**config.mk**
```make
export PLATFORM = ihp-sg13g2
export DESIGN_NAME = ram_read_sweeper
export DESIGN_NICKNAME = d
export VERILOG_FILES = /design/src/rtl/ram_read_sweeper.sv
export SDC_FILE = /design/constraint.sdc
export NUM_CORES = 1
export LEC_CHECK = 0
export ABC_AREA = 1
export BUFFER_PORTS_ARGS = -buffer_cell sg13g2_buf_2
export CAP_MARGIN = 25
export CORE_UTILIZATION = 30
export CTS_CLUSTER_DIAMETER = 30
export DETAILED_ROUTE_END_ITERATION = 6
export GPL_TIMING_DRIVEN = 1
export SYNTH_ARGS = -nofsm -noshare
export SYNTH_HDL_FRONTEND = slang
export SYNTH_SLANG_ARGS = --single-unit
export TNS_END_PERCENT = 5
```
**constraint.sdc**
```tcl
create_clock -name clk -period 2.1 [get_ports clk]
set_clock_uncertainty 0.05 [all_clocks]
set_input_delay 0.21 -clock clk [delete_from_list [all_inputs] [get_ports clk]]
set_output_delay 0.21 -clock clk [all_outputs]
set_load 0.01 [all_outputs]
```
**src/rtl/ram_read_sweeper.sv**
```systemverilog
// ram_read_sweeper: steps the read address of a small synchronous RAM on a
// programmable tick, waits out the RAM read latency and then latches the
// aligned (address, data) pair for the seven-segment display stage.
// Optional feature macro: SWEEP_MANUAL_EN adds a manual address override
// (ports manual / manual_addr). Without it the sweep is purely automatic.
module ram_read_sweeper #(
  parameter int ADDR_WIDTH   = 5,
  parameter int DATA_WIDTH   = 4,
  parameter int TICK_COUNT   = 50000000,
  parameter int READ_LATENCY = 2
) (
  input  logic                  clk,
  input  logic                  reset,
`ifdef SWEEP_MANUAL_EN
  input  logic                  manual,
  input  logic [ADDR_WIDTH-1:0] manual_addr,
`endif
  input  logic [DATA_WIDTH-1:0] rd_data,
  output logic [ADDR_WIDTH-1:0] rd_addr,
  output logic                  step,
  output logic [ADDR_WIDTH-1:0] disp_addr,
  output logic [DATA_WIDTH-1:0] disp_data,
  output logic                  disp_valid
);

  localparam int DIV_W = (TICK_COUNT > 2) ? $clog2(TICK_COUNT) : 1;
  localparam int LAT_W = (READ_LATENCY > 1) ? $clog2(READ_LATENCY) : 1;

  localparam logic [DIV_W-1:0] DIV_LAST = DIV_W'(TICK_COUNT - 1);
  // Counter value seen on the edge that completes the read latency.
  localparam logic [LAT_W-1:0] LAT_LAST = LAT_W'(READ_LATENCY - 1);

  localparam logic [0:0] S_WAIT = 1'b0;
  localparam logic [0:0] S_READ = 1'b1;

  logic [ADDR_WIDTH-1:0] r_rd_addr;
  logic [DIV_W-1:0]      r_div;
  logic                  r_step;
  logic [0:0]            r_state;
  logic [LAT_W-1:0]      r_lat_cnt;
  logic [ADDR_WIDTH-1:0] r_disp_addr;
  logic [DATA_WIDTH-1:0] r_disp_data;
  logic                  r_disp_valid;

  logic                  w_manual;
  logic [ADDR_WIDTH-1:0] w_manual_addr;
  logic [ADDR_WIDTH-1:0] w_next_addr;
  logic [DIV_W-1:0]      w_next_div;
  logic                  w_next_step;
  logic                  w_addr_chg;

`ifdef SWEEP_MANUAL_EN
  assign w_manual      = manual;
  assign w_manual_addr = manual_addr;
`else
  assign w_manual      = 1'b0;
  assign w_manual_addr = {ADDR_WIDTH{1'b0}};
`endif

  // Next address / divider / step: manual override holds the divider,
  // otherwise the divider rolls over once per TICK_COUNT edges.
  always_comb begin
    w_next_addr = r_rd_addr;
    w_next_div  = r_div + DIV_W'(1);
    w_next_step = 1'b0;
    if (w_manual) begin
      w_next_addr = w_manual_addr;
      w_next_div  = {DIV_W{1'b0}};
      w_next_step = 1'b0;
    end else if (r_div == DIV_LAST) begin
      w_next_addr = r_rd_addr + ADDR_WIDTH'(1);
      w_next_div  = {DIV_W{1'b0}};
      w_next_step = 1'b1;
    end else begin
      w_next_addr = r_rd_addr;
      w_next_div  = r_div + DIV_W'(1);
      w_next_step = 1'b0;
    end
  end

  // Any edge that moves rd_addr (auto step or manual) starts a new read.
  assign w_addr_chg = (w_next_addr != r_rd_addr);

  // Address, divider and step pulse registers.
  always_ff @(posedge clk or posedge reset) begin
    if (reset) begin
      r_rd_addr <= {ADDR_WIDTH{1'b0}};
      r_div     <= {DIV_W{1'b0}};
      r_step    <= 1'b0;
    end else begin
      r_rd_addr <= w_next_addr;
      r_div     <= w_next_div;
      r_step    <= w_next_step;
    end
  end

  // Read-latency FSM and display capture. The latency counter holds the
  // number of edges elapsed since rd_addr was set; reset release counts as
  // setting address 0. A new address always wins over a pending capture so
  // a stale word is never tagged with the new address.
  always_ff @(posedge clk or posedge reset) begin
    if (reset) begin
      r_state      <= S_READ;
      r_lat_cnt    <= {LAT_W{1'b0}};
      r_disp_addr  <= {ADDR_WIDTH{1'b0}};
      r_disp_data  <= {DATA_WIDTH{1'b0}};
      r_disp_valid <= 1'b0;
    end else if (w_addr_chg) begin
      r_state   <= S_READ;
      r_lat_cnt <= {LAT_W{1'b0}};
    end else begin
      case (r_state)
        S_READ: begin
          if (r_lat_cnt == LAT_LAST) begin
            r_disp_addr  <= r_rd_addr;
            r_disp_data  <= rd_data;
            r_disp_valid <= 1'b1;
            r_lat_cnt    <= {LAT_W{1'b0}};
            r_state      <= S_WAIT;
          end else begin
            r_lat_cnt <= r_lat_cnt + LAT_W'(1);
          end
        end
        S_WAIT: begin
          r_state <= S_WAIT;
        end
        default: begin
          r_state   <= S_WAIT;
          r_lat_cnt <= {LAT_W{1'b0}};
        end
      endcase
    end
  end

  assign rd_addr    = r_rd_addr;
  assign step       = r_step;
  assign disp_addr  = r_disp_addr;
  assign disp_data  = r_disp_data;
  assign disp_valid = r_disp_valid;

endmodule

```
### Word-level counts from Yosys, hierarchy flattened

Cells that the tools add are included.

| operators by class | value |
|---|---|
| eq/ne operators | 2 |
| reductions and logical operators | 2 |
| bitwise operators | 2 |
| multiply operators | 0 |
| magnitude comparators | 0 |
| shifts and indexed selects | 0 |
| divide/modulo/power cells | 0 |
| multiplexer cells | 9 |
| add/subtract/negate cells | 3 |

Operator list:

| kind | number |
|---|---|
| $add A26 B1 Y26 const B | 1 |
| $eq A26 B26 Y1 const B | 1 |
| $mux W26 | 1 |
| $mux W1 | 6 |
| $add A5 B1 Y5 const B | 1 |
| $mux W5 | 1 |
| $ne A5 B5 Y1 | 1 |
| $reduce_and A3 Y1 | 1 |
| $not A1 Y1 | 2 |
| $pmux W1 S2 | 1 |
| $reduce_bool A2 Y1 | 1 |
| $add A1 B1 Y1 const B | 1 |

| word-level totals | value |
|---|---|
| memories | 0 |
| bits in latches | 0 |
| ROM bits | 0 |
| RAM bits | 0 |
| flip-flop bits (word level) | 44 |
| logic and storage cells | 26 |
| bits of input ports | 6 |

### Longest topological paths before layout

Gate-level depths: netlist of the first run.

| logic depth | value |
|---|---|
| depth after elaboration | 5 |
| mapped depth | 12 |
| depth with buffers taken out | 12 |

### Worst setup path before layout of the first run

No wires, ideal clock.

| timing | value |
|---|---|
| kind | flip-flop to flip-flop |
| start point | reg r_div[0] |
| end point | reg r_div[24] |
| setup time | 0.124 ns |
| path buffers | 0 |
| required time | 1.926 ns |
| cell stages (with the launch flop) | 12 |
| clock period less this slack | 1.867 ns |
| data arrival time | 1.693 ns |
| setup slack | 0.233 ns |
| cell sequence | dfrbpq_1 > nand2_2 > nor3_2 > nand3_1 > nor3_2 > nand3_1 > nor3_2 > nand3_1 > nor3_2 > inv_2 > nor2b_2 > xor2_1 |

| on the way | value |
|---|---|
| longest elaborated chain between the ends | 2 |
| elaborated cells on any way between the ends | 3 |

Ends and longest elaborated chain:

| what | RTL line | source |
|---|---|---|
| from (decl) | 37 | `logic [DIV_W-1:0] r_div;` |
| from (signal assigned) | 88 | `r_div <= {DIV_W{1'b0}};` |
| from (signal assigned) | 92 | `r_div <= w_next_div;` |
| $add A26 B1 Y26 or $eq A26 B26 Y1 (tied branches) | 76, 70 |  |
| $mux W26 * | 70 | `end else if (r_div == DIV_LAST) begin` |
| via w_next_div[24] | 48 | `logic [DIV_W-1:0] w_next_div;` |

Mark *: on every way through the listed nets, which the timed path passes. The rest lies on a longest branch.
A chain may end at the register's enable or synchronous reset.

### Worst setup path after layout of the first run

| timing | value |
|---|---|
| start point | reg r_div[0] |
| end point | reg r_div[25] |

The elaborated chain is that of the path after synthesis.

==> metrics, run 1 <==
status=completed; HPWL after DPL=3620 um; Vias=1352; Tap Cells=0; Via density=5.83; Synth area leaders=dfrbpq_1, inv_1, xnor2_1; H-tree level count=3; Synth area leader=dfrbpq_1; io pins=22; Routed Antenna Nets=0; core area=10900 sq um; Total Wirelength=4930 um; number of non-filler instances in the completed layout=232; Synthesized Nets=188; CTS root buffer=buf_4; DRC errors left=0; 1st-pass router iterations=4; port bufs=21; WL/cell=21.3 um; critical path fanouts, max=7; routed wl Metal4=97 um; Post-Synthesis Cells=182; min Tclk post-route=1.96 ns; first-pass GRT wire length=7700 um; WHS=0.128 ns; share of layout cells above drive strength 1=17.7%; cell area after layout=3900 sq um; top cell type's share of synthesized area=62.7%; Max Slew Vio Count=0; Starting Density=31.6%; cts bufs inserted=9; Peak Freq=510 MHz; CP endpoint kind=register; Post-Synthesis Cell Area=3440 sq um; Slew HR=89.3%; Yosys cell types=25; CP required=2.16 ns; Worst Tran Pin Value=0.268 ns; grt ovf=0; Reg2Reg Capture Point=r_div[25]$_DFF_PP0_; Synth Flop Type=dfrbpq_1; Final setup viols=0; total negative slack=0 ns; Final Hold Violating Endpoints=0; commonest non-fill, non-tap cells in the layout=dfrbpq_1, inv_1, buf_2; hold buffers post-CTS=0; Skew-Pair Late Insertion Delay=0.23 ns; R2R cell count=12; CP Class=reg -> reg; DIE AREA=20200 sq um; Iter 0 DRT Violations=75; RD Place Congestion=0.441; CTS Sinks=44; Worst Path Arrival=2.02 ns; Overall Power=1.49 mW; vias in the first global route=1367; commonest non-fill, non-tap cell in the layout=dfrbpq_1; die width=142 um; sequential area share after synthesis=62.7%; PD cells=381 nW/um^2; maxcap violations=0; Metal2 WL=2480 um; Antenna Cells=0; initial antenna violation count=0; post-CTS resize count=0; Final nets=236; Max Root-Sink Buffers=2; Yosys Warn Count=1; Area Overhead vs Synth=13.5%; Tcrit/Tclk final=93.4%; synthesized area per cell=18.9 sq um; CTS tree=done; Worst Setup SP=r_div[0]$_DFF_PP0_; R2R Setup Slk=0.14 ns; Metal3 WL post-DR=2360 um; chip height=142 um; Total Routing Usage GR=3.45%; pins over their fanout limit=0; fillers=706; Critical Path Start Type=register; worst r2r src=r_div[0]$_DFF_PP0_; Seq cells post-synth=44; largest net degree at the start of global routing=9; Area after DPL=3710 sq um; hold crit path type=in -> reg; end of the critical path=r_div[25]$_DFF_PP0_; Leak Pwr=449 nW; placed cells=213; Max VDD drop=4.30 mV; Clk pin slew, worst setup/hold paths=0.04 ns; Rows=27
report_power, final:
| part | switching [mW] | internal, mW |
|---|---|---|
| combinational | 0.0137 | 0.00798 |
| sequential | 0.00104 | 1.12 |
| clock | 0.183 | 0.163 |
layout make-up:
cell class	count	area, sq um	area share (%)
clock buffers	9	131	3.35
clock inverters	4	21.8	0.558
inverters	28	154	3.95
multi-input cells	107	1110	28.4
flip-flops and latches	44	2160	55.2
repair buffers	40	334	8.55
synth_stat cells (all sizes together), types with 3 or more instances:
cell type,number
a21oi,6
o21ai,10
mux2,5
dfrbpq,44
buf,3
nand2,13
nor2,13
xor2,4
and2,3
nor3,15
xnor2,9
inv,28
nor2b,10
nand3,7
nand4,3
nor4,5
flip-flops by register name (all words and copies together), names as in the netlist:
register	flops
r_div	26
rd_addr	5
disp_addr	5
r_lat_cnt	1
r_state	1
disp_valid	1
disp_data	4
step	1
worst max-delay path, stage by stage (launching register included):
cell,delay (ns)
dfrbpq_1,0.22
nand2_2,0.08
nor3_2,0.13
nand3_1,0.19
nor3_2,0.14
nand3_1,0.13
nor3_2,0.22
nand3_1,0.15
nor3_2,0.23
buf_1,0.13
nand4_1,0.09
nand2_1,0.05
nor2b_1,0.03
per-stage QoR:
step / utilization [%] / worst slack [ns]
final: 35.9 / 0.139
after global routing: 35.9 / -0.0223
after CTS: 35.5 / 0.130
after detailed placement: 34.1 / 0.146
after global placement: 34.1 / 0.203
after floorplan: - / 0.233
cell families (layout without fill, tap and decap cells):
| family | Yosys count | count (layout) | synth area share [%] |
|---|---|---|---|
| xor+xnor | 13 | 13 | 5.49 |
| flops | 44 | 44 | 62.7 |
| compound gates | 18 | 18 | 5.01 |
| mux | 5 | 5 | 2.64 |
| buf+inv | 31 | 81 | 5.12 |
| simple gates | 71 | 71 | 19.1 |
timing repair:
item | in CTS | in global routing
setup buffers | 0 | 6
endpoints found under the setup margin | 0 | 7
endpoints found under the hold margin | 0 | 0
how the worst min path moves through the flow:
stage                            start  cells past startpoint  slack [ns]                  endpoint
global placement    r_div[0]$_DFF_PP0_                      1        0.22        r_div[0]$_DFF_PP0_
detailed placement  r_div[2]$_DFF_PP0_                      1        0.22        r_div[2]$_DFF_PP0_
CTS                         rd_data[1]                      2        0.12  disp_data[1]$_DFFE_PP0P_
global route                rd_data[1]                      2        0.10  disp_data[1]$_DFFE_PP0P_
finish                      rd_data[1]                      2        0.13  disp_data[1]$_DFFE_PP0P_
floorplan           r_div[1]$_DFF_PP0_                      1        0.21        r_div[1]$_DFF_PP0_
layer usage:
layer | part of all wire [%] | GRT usage [%] | up-vias
Metal5 | 0 | 0 | -
Metal1 | - | - | 732
Metal3 | 48 | 5.98 | 19
Metal4 | 2.0 | 0.115 | 0
Metal2 | 50 | 7.94 | 601
No activity file was read; power rests on OpenSTA's default activity.
==> inputs of run 2 (changes only) <==
--- a/config.mk
+++ b/config.mk
@@ -6,12 +6,13 @@
 export NUM_CORES = 1
 export LEC_CHECK = 0
 export ABC_AREA = 1
-export BUFFER_PORTS_ARGS = -buffer_cell sg13g2_buf_2
+export BUFFER_PORTS_ARGS = -buffer_cell sg13g2_buf_1
 export CAP_MARGIN = 25
 export CORE_UTILIZATION = 30
 export CTS_CLUSTER_DIAMETER = 30
 export DETAILED_ROUTE_END_ITERATION = 6
 export GPL_TIMING_DRIVEN = 1
+export PLACE_DENSITY_LB_ADDON = 0.08
 export SYNTH_ARGS = -nofsm -noshare
 export SYNTH_HDL_FRONTEND = slang
 export SYNTH_SLANG_ARGS = --single-unit
==> run 2 against run 1 <==
Effect of this change:
- worst hold slack got worse by 0.011 ns
- setup slack better by 0.060 ns
- critical path type unchanged
- sequential share of layout area down 0.33 points
- die area unchanged
- routed wire length increased by 11%
- count of clock-buffer cells in the layout stayed put
==> metrics, run 2 (synthesis gave the netlist of run 1 again) <==
Antenna Cells=0 (unchanged); start point of the worst hold path=rd_data[2]; Worst Tran Pin Value=0.235 ns (-0.0329 ns); maxcap violations=0 (unchanged); RSZ-0062 raised after global routing=no; CTS Sinks=44 (unchanged); status=completed; Tcrit/Tclk final=90.5% (-2.9 points); placed cells=217 (+1.9%); Total Routing Usage GR=4.01% (+0.55 points); Min-Delay Endpoint=disp_data[2]$_DFFE_PP0P_; chip height=142 um (unchanged); port bufs=21 (unchanged); Area Overhead vs Synth=14.2%; Vias=1358 (+0.44%); cts bufs inserted=9 (unchanged); H-tree level count=3 (unchanged); RD Place Congestion=0.436 (-1.1%); 1st-pass router iterations=4 (unchanged); R2R cell count=11 (-1); DRC errors left=0 (unchanged); Reg2Reg Capture Point=r_div[18]$_DFF_PP0_; Switching Share=13.5% (+0.24 points); CTS root buffer=buf_4; Total Wirelength=5460 um (+11%); Worst Path Arrival=1.95 ns (-0.07 ns); commonest non-fill, non-tap cell in the layout=buf_1; Worst Setup SP=r_div[0]$_DFF_PP0_; Final setup viols=0 (unchanged); PD cells=379 nW/um^2 (-0.50%); initial antenna violation count=0 (unchanged); commonest non-fill, non-tap cells in the layout=buf_1, dfrbpq_1, inv_1; max reg flops=26 (unchanged); grt ovf=0 (unchanged); number of non-filler instances in the completed layout=239 (+3.0%); vias in the first global route=1431 (+4.7%); Rows=27 (unchanged); combinational share of power=1.3% (-0.2 points); CTS tree=done; WL/cell=22.8 um (+7.5%); die width=142 um (unchanged); Critical Path Start Type=register; critical path fanouts, max=6 (-1); P_sw=201 uW (+1.9%); Max VDD drop=2.14 mV (-50%); CP required=2.15 ns (about the same); clock network fraction of design power=23.5% (+0.2 points); total negative slack=0 ns (unchanged); Internal Power=1.29 mW (-0.17%); hold crit path type=in -> reg; Most flops, register=r_div; first-pass GRT wire length=8840 um (+15%); Tap Cells=0 (unchanged); core area=10900 sq um (unchanged); Final Hold Violating Endpoints=0 (unchanged); Max Slew Vio Count=0 (unchanged); Slew HR=90.6% (+1.3 points); hold buffers post-CTS=0 (unchanged); worst r2r src=r_div[0]$_DFF_PP0_; Skew-Pair Late Insertion Delay=0.23 ns (about the same); Final nets=243 (+3.0%); DIE AREA=20200 sq um (unchanged); min Tclk post-route=1.90 ns (-0.0599 ns); CP endpoint kind=register; R2R Setup Slk=0.20 ns (+0.06 ns); Clk pin slew, worst setup/hold paths=0.04 ns (about the same); Iter 0 DRT Violations=68 (-9.3%); Via density=5.68 (-2.5%); sequential power share=75.2% (about the same); WHS=0.117 ns (-0.0111 ns); share of layout cells above drive strength 1=7.53% (-10 points); CP Class=reg -> reg; io pins=22 (unchanged); pins over their fanout limit=0 (unchanged); Max Root-Sink Buffers=2 (unchanged); Leak Pwr=445 nW (-0.92%); Routed Antenna Nets=0 (unchanged); largest net degree at the start of global routing=9 (unchanged); HPWL after DPL=4190 um (+16%); Starting Density=31.6% (unchanged); Hold Crit Depth=2 (unchanged); Peak Freq=526 MHz (+3.1%)
[run 2: changes by cell type in the layout (fill, tap and decap cells not counted)]
| cell | previous run | this run |
|---|---|---|
| buf_1 | 16 | 46 |
| buf_8 | 0 | 1 |
| buf_2 | 24 | 0 |
[run 2: area by class of cell]
| cell class | count | area (sq um) |
|---|---|---|
| Clock buffer | 9 | 131 |
| Clock inverter | 4 | 21.8 |
| Fill cell | 713 | 6950 |
| Inverter | 28 | 154 |
| Multi-Input combinational cell | 107 | 1110 |
| Sequential cell | 44 | 2160 |
| Timing Repair Buffer | 47 | 357 |
[run 2: worst max-delay path by stage]
stage                          endpoint  slack (ns)  depth (start not counted)
floorplan           r_div[24]$_DFF_PP0_        0.23                         11
global placement    r_div[18]$_DFF_PP0_        0.27                         11
detailed placement  r_div[22]$_DFF_PP0_        0.16                         12
CTS                 r_div[22]$_DFF_PP0_        0.15                         12
global route        r_div[18]$_DFF_PP0_        0.02                         11
finish              r_div[18]$_DFF_PP0_        0.20                         11
[run 2: power groups by stage]
stage / Clock, mW / Sequential (mW) / Combinational (mW)
after detailed placement: 0 / 1.13 / 0.0208
after global placement: 0 / 1.13 / 0.0199
after CTS: 0.362 / 1.12 / 0.0210
after global routing: 0.396 / 1.12 / 0.0235
after floorplan: 0 / 1.13 / 0.00962
final: 0.350 / 1.12 / 0.0200
[run 2: critical path: stages, from the launching register on]
cell      delay, ns
dfrbpq_1       0.22
nand2_2        0.09
nor3_2         0.14
nand3_1        0.16
nor3_2         0.14
nand3_1        0.13
nor3_2         0.19
nand2_1        0.12
nor2b_1        0.12
nand2_1        0.11
nor4_1         0.17
xnor2_1        0.13
[run 2: per-layer routing]
layer   wire (um)  GRT usage [%]  vias to the layer above
Metal2       3040           10.5                      605
Metal3       2370           6.08                       15
Metal4         54              0                        0
Metal1          -              -                      738
Metal5          0              0                        -
[run 2: through the flow]
stage                     setup WS [ns]  utilization (%)  area [sq um]  power, mW
after detailed placement          0.159             34.1          3710       1.15
final                             0.199             36.1          3930       1.49
after CTS                         0.151             35.5          3860       1.50
after global routing             0.0177             36.1          3930       1.54
after global placement            0.269             34.1          3710       1.15
after floorplan                   0.233                -          3440       1.14
[run 2: what timing repair did]
item	CTS	global route
setup buffers	0	9
gates resized for setup	0	0
setup endpoints to repair	0	4
